[src/rtl/binary_op_pipe.sv]
// Two-stage pipelined two-operand integer operator with valid/ready flow control.
// Stage 1 holds extended operands and opcode; stage 2 holds the registered result.
module binary_op_pipe #(
    parameter int WIDTH     = 4,
    parameter int CNT_WIDTH = 16
) (
    input  logic                 clk,
    input  logic                 rst_n,
    input  logic                 in_valid,
    output logic                 in_ready,
    input  logic [3:0]           in_op,
    input  logic                 in_signed,
    input  logic [WIDTH-1:0]     in_a,
    input  logic [WIDTH-1:0]     in_b,
    output logic                 out_valid,
    input  logic                 out_ready,
    output logic [WIDTH:0]       out_result,
    output logic                 out_err,
    output logic [CNT_WIDTH-1:0] op_count
);

    localparam int EW = WIDTH + 1;
    localparam logic [EW-1:0] EW_V = EW'(EW);

    localparam logic [3:0] OP_AND = 4'd0;
    localparam logic [3:0] OP_OR  = 4'd1;
    localparam logic [3:0] OP_XOR = 4'd2;
    localparam logic [3:0] OP_ADD = 4'd3;
    localparam logic [3:0] OP_SUB = 4'd4;
    localparam logic [3:0] OP_LT  = 4'd5;
    localparam logic [3:0] OP_LE  = 4'd6;
    localparam logic [3:0] OP_EQ  = 4'd7;
    localparam logic [3:0] OP_NE  = 4'd8;
    localparam logic [3:0] OP_GT  = 4'd9;
    localparam logic [3:0] OP_GE  = 4'd10;
    localparam logic [3:0] OP_SHL = 4'd11;
    localparam logic [3:0] OP_SHR = 4'd12;

    logic                 s1_valid_q, s1_valid_d;
    logic [3:0]           s1_op_q, s1_op_d;
    logic                 s1_signed_q, s1_signed_d;
    logic [EW-1:0]        s1_a_q, s1_a_d;
    logic [EW-1:0]        s1_b_q, s1_b_d;
    logic                 s2_valid_q, s2_valid_d;
    logic [EW-1:0]        s2_result_q, s2_result_d;
    logic                 s2_err_q, s2_err_d;
    logic [CNT_WIDTH-1:0] cnt_q, cnt_d;

    logic                 s2_load;
    logic                 accept;
    logic [WIDTH-1:0]     sh;
    logic                 sh_big;
    logic                 a_neg;
    logic                 lt_c;
    logic                 eq_c;
    logic [EW-1:0]        result_c;
    logic                 err_c;

    assign s2_load  = !s2_valid_q | out_ready;
    assign in_ready = !s1_valid_q | !s2_valid_q | out_ready;
    assign accept   = in_valid & in_ready;

    assign out_valid  = s2_valid_q;
    assign out_result = s2_result_q;
    assign out_err    = s2_err_q;
    assign op_count   = cnt_q;

    // Shift amount is the raw, unsigned B operand.
    assign sh     = s1_b_q[WIDTH-1:0];
    assign sh_big = ({1'b0, sh} >= EW_V);
    assign a_neg  = s1_signed_q & s1_a_q[EW-1];
    assign eq_c   = (s1_a_q == s1_b_q);

    always_comb begin
        lt_c = 1'b0;
        if (s1_signed_q) begin
            lt_c = ($signed(s1_a_q) < $signed(s1_b_q));
        end else begin
            lt_c = (s1_a_q < s1_b_q);
        end
    end

    always_comb begin
        result_c = '0;
        err_c    = 1'b0;
        case (s1_op_q)
            OP_AND: result_c = s1_a_q & s1_b_q;
            OP_OR:  result_c = s1_a_q | s1_b_q;
            OP_XOR: result_c = s1_a_q ^ s1_b_q;
            OP_ADD: result_c = s1_a_q + s1_b_q;
            OP_SUB: result_c = s1_a_q - s1_b_q;
            OP_LT:  result_c = EW'(lt_c);
            OP_LE:  result_c = EW'(lt_c | eq_c);
            OP_EQ:  result_c = EW'(eq_c);
            OP_NE:  result_c = EW'(!eq_c);
            OP_GT:  result_c = EW'(!(lt_c | eq_c));
            OP_GE:  result_c = EW'(!lt_c);
            OP_SHL: result_c = sh_big ? '0 : (s1_a_q << sh);
            OP_SHR: begin
                if (sh_big) begin
                    result_c = a_neg ? '1 : '0;
                end else if (s1_signed_q) begin
                    result_c = $signed(s1_a_q) >>> sh;
                end else begin
                    result_c = s1_a_q >> sh;
                end
            end
            default: err_c = 1'b1;
        endcase
    end

    always_comb begin
        s1_valid_d  = s1_valid_q;
        s1_op_d     = s1_op_q;
        s1_signed_d = s1_signed_q;
        s1_a_d      = s1_a_q;
        s1_b_d      = s1_b_q;
        s2_valid_d  = s2_valid_q;
        s2_result_d = s2_result_q;
        s2_err_d    = s2_err_q;
        cnt_d       = cnt_q;

        if (s2_load) begin
            s2_valid_d = s1_valid_q;
            if (s1_valid_q) begin
                s2_result_d = result_c;
                s2_err_d    = err_c;
            end
        end

        if (in_ready) begin
            s1_valid_d = in_valid;
            if (in_valid) begin
                s1_op_d     = in_op;
                s1_signed_d = in_signed;
                s1_a_d      = in_signed ? {in_a[WIDTH-1], in_a} : {1'b0, in_a};
                s1_b_d      = in_signed ? {in_b[WIDTH-1], in_b} : {1'b0, in_b};
            end
        end

        // Counter saturates at all-ones.
        if (accept && (cnt_q != '1)) begin
            cnt_d = cnt_q + CNT_WIDTH'(1);
        end
    end

    always_ff @(posedge clk or negedge rst_n) begin
        if (!rst_n) begin
            s1_valid_q  <= 1'b0;
            s1_op_q     <= '0;
            s1_signed_q <= 1'b0;
            s1_a_q      <= '0;
            s1_b_q      <= '0;
            s2_valid_q  <= 1'b0;
            s2_result_q <= '0;
            s2_err_q    <= 1'b0;
            cnt_q       <= '0;
        end else begin
            s1_valid_q  <= s1_valid_d;
            s1_op_q     <= s1_op_d;
            s1_signed_q <= s1_signed_d;
            s1_a_q      <= s1_a_d;
            s1_b_q      <= s1_b_d;
            s2_valid_q  <= s2_valid_d;
            s2_result_q <= s2_result_d;
            s2_err_q    <= s2_err_d;
            cnt_q       <= cnt_d;
        end
    end

endmodule

[config.mk]
export PLATFORM = ihp-sg13g2
export DESIGN_NAME = binary_op_pipe
export DESIGN_NICKNAME = d
export VERILOG_FILES = /design/src/rtl/binary_op_pipe.sv
export SDC_FILE = /design/constraint.sdc
export NUM_CORES = 1
export LEC_CHECK = 0
export BUFFER_PORTS_ARGS = -buffer_cell sg13g2_buf_4
export CAP_MARGIN = 20
export CELL_PAD_IN_SITES_DETAIL_PLACEMENT = 1
export CELL_PAD_IN_SITES_GLOBAL_PLACEMENT = 1
export CORE_AREA = 20 20 140 131
export DETAILED_ROUTE_END_ITERATION = 10
export DIE_AREA = 0 0 160 151
export PLACE_DENSITY_LB_ADDON = 0.1
export SYNTH_ARGS = -nofsm -noshare
export SYNTH_HDL_FRONTEND = slang
export SYNTH_SLANG_ARGS = --single-unit
export TNS_END_PERCENT = 100
[constraint.sdc]
create_clock -name clk -period 1.1 [get_ports clk]
set_input_delay 0.11 -clock clk [delete_from_list [all_inputs] [get_ports clk]]
set_output_delay 0.11 -clock clk [all_outputs]
set_load 0.005 [all_outputs]
* After elaboration in Yosys (flattened, before gate mapping)
Index checks and enable logic that the tools add are counted.
Widths: inputs -> output; s select.
** Word-level totals
- Register bits after elaboration :: 39
- Output and inout port bits :: 24
- Input port bits :: 17
- Logic and storage cells :: 61
** Cells by class
- Bitwise gates (word level) :: 10
- Muxes and demuxes :: 9
- Order comparisons :: 3
- $add $sub $neg :: 3
- Reduce and logical (&&, ||, !) cells :: 10
- Shift operators :: 3
- Eq/ne operators :: 14
** Operator list (number)
- $pmux 5 s13 :: 1
- $mux 5 :: 6
- $eq 4x4->1 const B :: 5
- $add 16x1->16 const B :: 1
- $eq 4x3->1 const B :: 4
- $ne 16x16->1 const B :: 1
- $reduce_or 13->1 :: 1
- $lt 5x5->1 :: 2
- $eq 4x2->1 const B :: 2
- $add 5x5->5 :: 1
- $and 5x5->5 :: 1
- $eq 5x5->1 :: 1
- $logic_not 1->1 :: 5
- $or 1x1->1 :: 5
- $or 5x5->5 :: 1
- $shl 5x4->5 :: 1
- $shr 5x4->5 :: 1
- $sshr 5x4->5 :: 1
- $sub 5x5->5 :: 1
- $xor 5x5->5 :: 1
- $eq 4x1->1 const B :: 1
- $ge 4x3->1 const B :: 1
- $logic_not 4->1 :: 1
- $reduce_and 2->1 :: 2
- 3 further kinds :: 5

* Logic depth before layout (Yosys ltp)
Gate-level depths: netlist of the first run.
- Word-level depth :: 5
- Depth in mapped cells :: 8
- Gate-level depth less buffers :: 6

* Worst setup path after synthesis of the first run
No wires, ideal clock.
- Path kind :: reg-to-reg
- From :: reg s1_b_q[0]
- To :: reg s2_result_q[1], in the netlist out_result[1]
- Data required time :: 974 ps
- Arrival time :: 1022 ps
- Period minus slack after synthesis :: 1148 ps
- Library setup time :: 126 ps
- Setup slack :: -48 ps
- Stages on the path, launching flop included :: 8
- Buffers on the path :: 2
- Cell sequence :: dfrbpq_1 > buf_2 > buf_2 > mux4_1 > nand2_1 > a21oi_1 > nor4_1 > o21ai_1
** Between the ends
- Longest elaborated chain between the ends :: 4
- Elaborated cells between the ends (all ways) :: 10
- Those cells by class :: add/sub: 2; order compare: 1; shift: 3; mux: 4
** RTL lines
- start, declared :: RTL line 43 : logic [EW-1:0] s1_b_q, s1_b_d;
- start signal, assigned :: RTL line 153 : s1_b_q <= '0;
- start signal, assigned :: RTL line 163 : s1_b_q <= s1_b_d;
- $shr 5x4->5 / $sshr 5x4->5 (equally long branches) :: RTL line 105, 103
- $mux 5 :: RTL line 102 : end else if (s1_signed_q) begin
- $mux 5 :: RTL line 100 : if (sh_big) begin
- $pmux 5 s13 * :: RTL line 86 : case (s1_op_q)
- end signal, assigned :: RTL line 165 : s2_result_q <= s2_result_d;
- end, declared :: RTL line 45 : logic [EW-1:0] s2_result_q, s2_result_d;
Mark *: on every way between the ends. The rest lies on a longest branch, timed or not.
A chain may end at the register's enable or synchronous reset.

* Worst setup path in the final report of the first run
- From :: reg s1_b_q[3]
- To :: reg s2_result_q[0], in the netlist out_result[0]
** Between the ends
- Longest elaborated chain between the ends :: 5
- Elaborated cells between the ends (all ways) :: 17
- Those cells by class :: order compare: 3; eq/ne: 1; shift: 3; mux: 5; bitwise: 2; reduce/logical: 3
** RTL lines
- $lt 5x5->1, on equally long branches :: RTL line 79, 77
- $mux 1 :: RTL line 76 : if (s1_signed_q) begin
- $or 1x1->1 :: RTL line 93, 96
- $logic_not 1->1 :: RTL line 96 : OP_GT: result_c = EW'(!(lt_c | eq_c));
- $pmux 5 s13 * :: RTL line 86
Marks and branches as above.

==> metrics.md, run 1 <==
| Metric | Value |
|---|---|
| Vias/cell | `5.78` |
| # H-tree levels | `3` |
| Clock Skews | `0.0101 ns` |
| Cell Area, Synth | `0.00489 mm²` |
| DRC viols | `0` |
| TritonCTS Buffers | `9` |
| Final Cell Area | `0.00673 mm²` |
| Crit-path max cell delay | `0.22 ns` |
| HP Class | `in -> reg` |
| # Taps | `0` |
| Clock share of power | `15.0%` |
| Leakage | `366 nW` |
| Initial core utilization | `38.7%` |
| RSZ-0062 raised after global routing | `true` |
| Hold WS | `0.0574 ns` |
| Final worst path period need | `1.18 ns` |
| Final setup vio count | `6` |
| Placed inst area | `0.00619 mm²` |
| Most common cell on crit path | `nor4_2` |
| CTS tree | `built` |
| Cell-internal power | `0.00350 W` |
| Fin. max-slew vios | `0` |
| Chip width | `160 µm` |
| Antenna Cells | `0` |
| Worst path slowest cell | `dfrbpq_2` |
| Worst-case clock buffer depth | `2` |
| Synth Instances | `309` |
| Switching part of the total | `26.6%` |
| #FFs+latches synth | `39` |
| Setup_tns | `-0.262 ns` |
| Net Sw Power | `0.00127 W` |
| Synth warn | `1` |
| Post-CTS Hold Buffers | `0` |
| GRT Overall Usage | `7.14%` |
| PD cells | `709 mW/mm²` |
| Routed len/inst | `25.9 µm` |
| Worst EP required | `1.20 ns` |
| Status | `finished, violations left` |
| CP Launch Type | `flip-flop` |
| Ratio of cells with drive above 1 in the final layout | `28.5%` |
| Crit Path Max Fanout | `6` |
| Mapped Nets | `326` |
| Violated checks | `setup timing` |
| DP HPWL | `9890 µm` |
| Clock sink count | `39` |
| Most used DFF post-synth | `dfrbpq_1` |
| Logic pwr share | `35.2%` |
| Layout Nets | `487` |
| Cells on worst reg2reg path | `6` |
| Clock Latency Late Sink | `0.23 ns` |
| Synth-to-layout area growth | `37.6%` |
| Crit Path Class | `reg -> reg` |
| Mean Syn Cell Area | `15.8 µm²` |
| DR vias | `2740` |
| Total congestion overflow | `0` |
| Final Cycle Share | `107%` |
| Slew @ Worst Pin | `0.267 ns` |
| IO Port Bufs | `40` |
| Die area | `0.0242 mm²` |
| DRT Pass-1 Iters | `4` |
| I/O Pins | `41` |
| Critical Path Sink Type | `flip-flop` |
| Hold Crit Depth | `2` |
| Commonest non-fill, non-tap cell in the layout | `buf_1` |
| Sequential area share after synthesis | `39.1%` |
| FMAX | `850 MHz` |
| Fin. Hold Viols | `0` |
| Total wire length | `12300 µm` |
| Root buffer cell | `buf_4` |
| GPL Wtd Cong | `0.496` |
| Routed Antenna Nets | `0` |
| CORE AREA | `0.0127 mm²` |
| CP Cell Sequence | `xor2_1 -> nor4_2 -> nand2_1 -> mux2_1 -> nor4_2 -> a22oi_1` |
| Initial antenna violation count | `0` |
| Vias in the first global route | `3044` |
| Max-fanout violation count | `0` |
| Worst setup margin | `-0.0759 ns` |
| Clk slew on worst S/H paths | `0.05 ns` |
| Sequential power share | `49.8%` |
| DRT iter0 DRCs | `133` |
| VDD IR max | `0.00796 V` |
| Row count | `28` |
| Global-route wire length before repair | `19700 µm` |
| Critical path arrival | `1.28 ns` |
| Commonest cells after routing, fill and taps aside | `buf_1, buf_4, buf_2` |
| Max cap viols | `0` |
| Largest net degree at the start of global routing | `9` |
| Die height | `151 µm` |
| Library cells used by synthesis | `34` |
| Rel. slew slack | `89.3%` |
==> flip-flops by register name, indices dropped and copies added (netlist names) <==
register and flops:
out_err 1, s1_b_q 5, s1_signed_q 1, s1_valid_q 1
s1_op_q 4, out_valid 1, op_count 16, s1_a_q 5
out_result 5
==> cells in the mapped netlist, drive strengths merged, types with 6 or more instances <==
master   n  area, µm²
and3     6       76.2
nand2b  11       99.8
o21ai   22        200
a21oi   21        191
dfrbpq  39       1910
buf     24        234
a21o    10        127
a221oi  12        174
inv     12       65.3
nor3    11        122
nor2b   13        122
xnor2    8        116
xor2    12        174
mux2    20        363
nand3    8       72.6
nand2   28        203
nor2    15        112
==> power by group through the flow <==
stage / combinational, W / sequential, W / clock, W
after floorplan: 0.000810 / 0.00239 / 0
after global placement: 0.00151 / 0.00237 / 0
after detailed placement: 0.00154 / 0.00238 / 0
after CTS: 0.00163 / 0.00237 / 0.000751
after global routing: 0.00184 / 0.00240 / 0.000806
final: 0.00168 / 0.00237 / 0.000717
==> layout make-up <==
class / count / area, µm²
fillers: 897 / 5920
multi-input cells: 234 / 2810
flip-flops and latches: 39 / 1930
repair buffers: 174 / 1750
clock buffers: 14 / 167
inverters: 12 / 65.3
clock inverters: 1 / 5.44
==> per-layer routing <==
layer,track usage (%),up-vias,wire length (µm)
Metal5,0,-,0
Metal4,0,0,232
Metal3,11.4,33,5460
Metal2,18.1,1251,6580
Metal1,-,1456,-
==> timing repair <==
item,in CTS,in global routing
pin swaps,24,27
setup endpoints to repair,24,29
gates cloned,0,0
setup buffers,11,6
resized for setup,22,34
==> path summary, 6_finish.rpt <==
path / startpoint / endpoint / slack, ns
max: s1_b_q[3] / out_result[0] / -0.08
min: in_valid / s1_valid_q / 0.06
max reg2reg: s1_b_q[3] / out_result[0] / -0.08
min reg2reg: out_err / out_err / 0.29
max in group asynchronous: rst_n / s1_a_q[2] / 0.67
min in group asynchronous: rst_n / out_result[0] / 0.09
==> critical path: cells and delay by family (launching register included) <==
| family | cells | cell delay, ns |
|---|---|---|
| flops | 1 | 0.22 |
| mux | 1 | 0.16 |
| compound gates | 1 | 0.09 |
| xor+xnor | 1 | 0.13 |
| simple gates | 3 | 0.45 |
==> cells by family after synthesis <==
group | count (synthesis) | share of synthesized area (%)
AOI/OAI and AO/OA | 69 | 15.0
xor gates and xnor gates | 20 | 5.93
muxes | 23 | 9.76
and+or+nand+nor | 122 | 24.1
DFF | 39 | 39.1
buffers and inverters | 36 | 6.12
==> stage by stage <==
stage / instances / setup WS (ns) / total power, W / utilization (%)
floorplan: 309 / 0.00403 / 0.00320 / -
global placement: 443 / -0.118 / 0.00388 / 48.9
detailed placement: 443 / -0.126 / 0.00392 / 48.9
CTS: 469 / -0.0822 / 0.00475 / 51.8
global route: 474 / -0.130 / 0.00504 / 53.2
finish: 474 / -0.0759 / 0.00477 / 53.2
(Power assumes the default switching activity.)
==> run 2: changes to the inputs <==
--- a/config.mk
+++ b/config.mk
@@ -13,6 +13,8 @@
 export DETAILED_ROUTE_END_ITERATION = 10
 export DIE_AREA = 0 0 160 151
 export PLACE_DENSITY_LB_ADDON = 0.1
+export REMOVE_ABC_BUFFERS = 1
+export SKIP_CTS_REPAIR_TIMING = 1
 export SYNTH_ARGS = -nofsm -noshare
 export SYNTH_HDL_FRONTEND = slang
 export SYNTH_SLANG_ARGS = --single-unit
==> metrics.md, run 2 (synthesis results as in run 1) <==
| Metric | Value |
|---|---|
| Vias/cell | `5.90 (was 5.78)` |
| Total wire length | `12100 µm (was 12300 µm)` |
| Reg-to-reg setup timing slack | `-0.09 ns (was -0.08 ns)` |
| Hold Crit Endpoint | `s1_valid_q (unchanged)` |
| Routed Antenna Nets | `0 (unchanged)` |
| R2R Path Start | `s1_b_q[3] (unchanged)` |
| Fin. max-slew vios | `0 (unchanged)` |
| Die area | `0.0242 mm² (unchanged)` |
| Slew @ Worst Pin | `0.238 ns (was 0.267 ns)` |
| Final setup vio count | `10 (was 6)` |
| Placed inst area | `0.00619 mm² (about the same)` |
| Fin. Hold Viols | `0 (unchanged)` |
| Max reg flops | `16 (unchanged)` |
| Largest net degree at the start of global routing | `9 (unchanged)` |
| Crit Path Class | `reg -> reg (unchanged)` |
| Layout Cells excl Fill | `469 (was 474)` |
| Layout Utilization | `53.1% (was 53.2%)` |
| Chip width | `160 µm (unchanged)` |
| CTS tree | `built (unchanged)` |
| Clock Skews | `0.0108 ns (was 0.0101 ns)` |
| DP HPWL | `9390 µm (was 9890 µm)` |
| Clock sink count | `39 (unchanged)` |
| I/O Pins | `41 (unchanged)` |
| Commonest cells after routing, fill and taps aside | `buf_1, buf_4, dfrbpq_1 (was buf_1, buf_4, buf_2)` |
| Status | `finished, violations left (unchanged)` |
| CP Cell Sequence | `buf_1 -> nor2_1 -> a221oi_1 -> or3_1 -> a21oi_2 -> mux2_1 -> a22oi_1 (was xor2_1 -> nor4_2 -> nand2_1 -> mux2_1 -> nor4_2 -> a22oi_1)` |
| Commonest non-fill, non-tap cell in the layout | `buf_1 (unchanged)` |
| CORE AREA | `0.0127 mm² (unchanged)` |
| Layout Nets | `487 (unchanged)` |
| DR vias | `2767 (was 2740)` |
| Critical Path Sink Type | `flip-flop (unchanged)` |
| HP Class | `in -> reg (unchanged)` |
| Clock Latency Late Sink | `0.23 ns (about the same)` |
| Critical path arrival | `1.29 ns (was 1.28 ns)` |
| DRC viols | `0 (unchanged)` |
| Hold_sp | `in_valid (unchanged)` |
| GPL Wtd Cong | `0.502 (was 0.496)` |
| Violated checks | `setup timing (unchanged)` |
| GRT Overall Usage | `6.68% (was 7.14%)` |
| # H-tree levels | `3 (unchanged)` |
| Design Power | `0.00468 W (was 0.00477 W)` |
| Crit path max-delay family | `simple AND/OR/NAND/NOR gates (unchanged)` |
| RSZ-0062 raised after global routing | `true (unchanged)` |
| Routed len/inst | `25.7 µm (was 25.9 µm)` |
| VDD IR max | `0.00681 V (was 0.00796 V)` |
| Worst-case clock buffer depth | `2 (unchanged)` |
| Hold Crit Depth | `2 (unchanged)` |
| Initial core utilization | `38.7% (unchanged)` |
| Row count | `28 (unchanged)` |
| Leakage | `368 nW (was 366 nW)` |
| Clk slew on worst S/H paths | `0.05 ns (about the same)` |
| Cells on worst reg2reg path | `7 (was 6)` |
| Rel. slew slack | `90.5% (was 89.3%)` |
| PD cells | `697 mW/mm² (was 709 mW/mm²)` |
| Critical R2R Capture | `out_result[0] (unchanged)` |
| Crit Path Max Fanout | `7 (was 6)` |
| # Taps | `0 (unchanged)` |
| Ratio of cells with drive above 1 in the final layout | `27.1% (was 28.5%)` |
| DRT Pass-1 Iters | `4 (unchanged)` |
| Global-route wire length before repair | `18300 µm (was 19700 µm)` |
| Initial antenna violation count | `0 (unchanged)` |
| TritonCTS Buffers | `9 (unchanged)` |
| Root buffer cell | `buf_4 (unchanged)` |
| IO Port Bufs | `40 (unchanged)` |
| Crit-path max cell delay | `0.22 ns (about the same)` |
| Vias in the first global route | `2958 (was 3044)` |
| Final worst path period need | `1.19 ns (was 1.18 ns)` |
| Final Cycle Share | `108% (was 107%)` |
| FMAX | `843 MHz (was 850 MHz)` |
| Worst EP required | `1.20 ns (about the same)` |
| Max cap viols | `0 (unchanged)` |
| Synth-to-layout area growth | `37.2% (was 37.6%)` |
| Crit path buf inv count | `1 (was 0)` |
| DP Cell Count | `433 (was 443)` |
| Total congestion overflow | `0 (unchanged)` |
| Antenna Cells | `0 (unchanged)` |
| Final Cell Area | `0.00671 mm² (was 0.00673 mm²)` |
| Die height | `151 µm (unchanged)` |
| Worst path slowest cell | `dfrbpq_2 (unchanged)` |
| Max-fanout violation count | `0 (unchanged)` |
| Worst setup margin | `-0.0869 ns (was -0.0759 ns)` |
| CP Launch Type | `flip-flop (unchanged)` |
| DRT iter0 DRCs | `156 (was 133)` |
## run 2: final cells by class
type                       count  area, µm²
clock buffer                   9        131
clock inverter                 1       5.44
fill                         893       5940
inverter                      12       67.1
multi-input combinational    234       2790
sequential                    39       1930
timing repair buffer         174       1790
## run 2: worst max path at each step
stage	startpoint	end	slack, ns	cells after the start
detailed placement	s1_b_q[0]	out_result[0]	-0.16	7
global route	s1_b_q[3]	out_result[0]	-0.14	7
floorplan	s1_b_q[0]	out_result[4]	-0.27	6
global placement	s1_b_q[0]	out_result[0]	-0.13	7
CTS	s1_b_q[0]	out_result[0]	-0.16	7
finish	s1_b_q[3]	out_result[0]	-0.09	7
## run 2: through the flow
step                setup TNS [ns]  setup WS [ns]  hold WS (ns)
global placement            -0.519         -0.133         0.278
detailed placement          -0.596         -0.157         0.283
global route                 -1.82         -0.142        0.0470
CTS                         -0.903         -0.160        0.0454
finish                      -0.351        -0.0869        0.0549
floorplan                    -3.44         -0.265         0.207
## run 2: report_power, final
group	internal, W	switching, W
combinational	0.000900	0.000786
sequential	0.00224	0.000123
clock	0.000303	0.000323
total	0.00345	0.00123
## run 2: metal layers
| layer | wire (µm) | share of wire (%) | vias up | GRT usage [%] |
|---|---|---|---|---|
| Metal5 | 0 | 0 | - | 0 |
| Metal4 | 202 | 1.7 | 0 | 0.0976 |
| Metal3 | 5540 | 46 | 35 | 11.3 |
| Metal2 | 6320 | 52 | 1274 | 16.0 |
| Metal1 | - | - | 1458 | - |
==> run 3: changes to the inputs <==
--- a/config.mk
+++ b/config.mk
@@ -12,7 +12,7 @@
 export CORE_AREA = 20 20 140 131
 export DETAILED_ROUTE_END_ITERATION = 10
 export DIE_AREA = 0 0 160 151
-export PLACE_DENSITY_LB_ADDON = 0.1
+export PLACE_DENSITY_LB_ADDON = 0.12
 export REMOVE_ABC_BUFFERS = 1
 export SKIP_CTS_REPAIR_TIMING = 1
 export SYNTH_ARGS = -nofsm -noshare
==> metrics.md, run 3 (synthesis results as in run 1) <==
| Metric | Value |
|---|---|
| Max cap viols | `0 (unchanged)` |
| Worst path slowest cell | `dfrbpq_2 (unchanged)` |
| Routed Antenna Nets | `0 (unchanged)` |
| Crit Path Class | `reg -> reg (unchanged)` |
| Synth-to-layout area growth | `32.3% (was 37.2%)` |
| Row count | `28 (unchanged)` |
| # Taps | `0 (unchanged)` |
| CP Cell Sequence | `buf_8 -> buf_1 -> mux2_1 -> nand2_1 -> o21ai_1 -> a221oi_1 -> o21ai_1 -> mux2_1 (was buf_1 -> nor2_1 -> a221oi_1 -> or3_1 -> a21oi_2 -> mux2_1 -> a22oi_1)` |
| Total congestion overflow | `0 (unchanged)` |
| Root buffer cell | `buf_4 (unchanged)` |
| Clock Skews | `0.00410 ns (was 0.0108 ns)` |
| Clock Latency Late Sink | `0.23 ns (about the same)` |
| Routed len/inst | `25.4 µm (was 25.7 µm)` |
| CORE AREA | `0.0127 mm² (unchanged)` |
| DR vias | `2659 (was 2767)` |
| Switching part of the total | `25.6% (was 26.3%)` |
| Clock sink count | `39 (unchanged)` |
| Worst EP required | `1.21 ns (was 1.20 ns)` |
| Design Power | `0.00456 W (was 0.00468 W)` |
| DP Cell Count | `427 (was 433)` |
| Worst-case clock buffer depth | `2 (unchanged)` |
| FMAX | `834 MHz (was 843 MHz)` |
| # H-tree levels | `3 (unchanged)` |
| Vias in the first global route | `2815 (was 2958)` |
| Die area | `0.0242 mm² (unchanged)` |
| Slew @ Worst Pin | `0.224 ns (was 0.238 ns)` |
| Largest net degree at the start of global routing | `9 (unchanged)` |
| Ratio of cells with drive above 1 in the final layout | `24.7% (was 27.1%)` |
| Initial antenna violation count | `0 (unchanged)` |
| Final Cycle Share | `109% (was 108%)` |
| Global-route wire length before repair | `17800 µm (was 18300 µm)` |
| DRT iter0 DRCs | `87 (was 156)` |
| Net Sw Power | `0.00117 W (was 0.00123 W)` |
| Crit path buf inv count | `2 (was 1)` |
| Commonest cells after routing, fill and taps aside | `buf_1, buf_4, dfrbpq_1 (unchanged)` |
| Violated checks | `setup timing (unchanged)` |
| TritonCTS Buffers | `9 (unchanged)` |
| Total wire length | `11400 µm (was 12100 µm)` |
| PD cells | `705 mW/mm² (was 697 mW/mm²)` |
| CTS tree | `built (unchanged)` |
| Final Cell Area | `0.00647 mm² (was 0.00671 mm²)` |
| Placed inst area | `0.00606 mm² (was 0.00619 mm²)` |
| GRT Overall Usage | `6.48% (was 6.68%)` |
| Logic pwr share | `34.6% (was 36.0%)` |
| Cell-internal power | `0.00339 W (was 0.00345 W)` |
| Chip width | `160 µm (unchanged)` |
| DP HPWL | `9230 µm (was 9390 µm)` |
| Worst setup margin | `-0.0990 ns (was -0.0869 ns)` |
| IO Port Bufs | `40 (unchanged)` |
| Rel. slew slack | `91.1% (was 90.5%)` |
| Crit Path Max Fanout | `8 (was 7)` |
| Crit-path max cell delay | `0.22 ns (about the same)` |
| VDD IR max | `0.00780 V (was 0.00681 V)` |
| Layout Nets | `468 (was 487)` |
| I/O Pins | `41 (unchanged)` |
| Sequential power share | `52.0% (was 50.6%)` |
| GPL Wtd Cong | `0.497 (was 0.502)` |
| Hold WS | `0.0608 ns (was 0.0549 ns)` |
| Clk slew on worst S/H paths | `0.04 ns (was 0.05 ns)` |
| Fin. max-slew vios | `0 (unchanged)` |
| Fin. Hold Viols | `0 (unchanged)` |
| Die height | `151 µm (unchanged)` |
| Final setup vio count | `5 (was 10)` |
| Leakage | `384 nW (was 368 nW)` |
| Antenna Cells | `0 (unchanged)` |
| Max reg flops | `16 (unchanged)` |
| DRT Pass-1 Iters | `4 (unchanged)` |
| Layout Cells excl Fill | `450 (was 469)` |
| RSZ-0062 raised after global routing | `true (unchanged)` |
| Clock share of power | `13.4% (about the same)` |
| Max-fanout violation count | `0 (unchanged)` |
| Crit path max-delay family | `compound AO/OA/AOI/OAI gates (was simple AND/OR/NAND/NOR gates)` |
| Critical Path Sink Type | `flip-flop (unchanged)` |
| Vias/cell | `5.91 (was 5.90)` |
| Final worst path period need | `1.20 ns (was 1.19 ns)` |
| DRC viols | `0 (unchanged)` |
| Critical path arrival | `1.31 ns (was 1.29 ns)` |
| Commonest non-fill, non-tap cell in the layout | `buf_1 (unchanged)` |
| Initial core utilization | `38.7% (unchanged)` |
| HP Class | `in -> reg (unchanged)` |
| CP Launch Type | `flip-flop (unchanged)` |
| Status | `finished, violations left (unchanged)` |
## run 3: through the flow
step	setup slack [ns]	utilization, %	setup TNS [ns]
after global placement	-0.130	47.9	-0.391
final	-0.0990	51.2	-0.279
after CTS	-0.170	49.0	-0.650
after floorplan	-0.265	-	-3.44
after detailed placement	-0.163	47.9	-0.568
after global routing	-0.151	51.2	-1.06
## run 3: per-layer routing
metal	up-vias	track usage [%]	wire (µm)
Metal5	-	0	0
Metal4	0	0	164
Metal3	21	10.8	5290
Metal2	1223	15.8	5970
Metal1	1415	-	-
## run 3: layout make-up
type	count	area, µm²
fillers	888	6180
multi-input cells	234	2770
flip-flops and latches	39	1920
repair buffers	155	1580
clock buffers	9	131
inverters	12	65.3
clock inverters	1	5.44
## run 3: final timing paths
path,startpoint,endpoint,slack [ns],depth (start not counted)
worst max-delay path,s1_b_q[0],out_result[2],-0.1,8
worst min-delay path,in_valid,s1_valid_q,0.06,2
worst max register to register,s1_b_q[0],out_result[2],-0.1,8
worst min register to register,out_err,out_err,0.29,2
max in group asynchronous,rst_n,op_count[6],0.70,3
min in group asynchronous,rst_n,s1_signed_q,0.09,1
## run 3: power by group through the flow
stage	Sequential, W	Combinational, W	Clock (W)
global route	0.00239	0.00174	0.000698
finish	0.00237	0.00158	0.000612
CTS	0.00236	0.00149	0.000646
detailed placement	0.00238	0.00148	0
global placement	0.00237	0.00146	0
floorplan	0.00247	0.000635	0
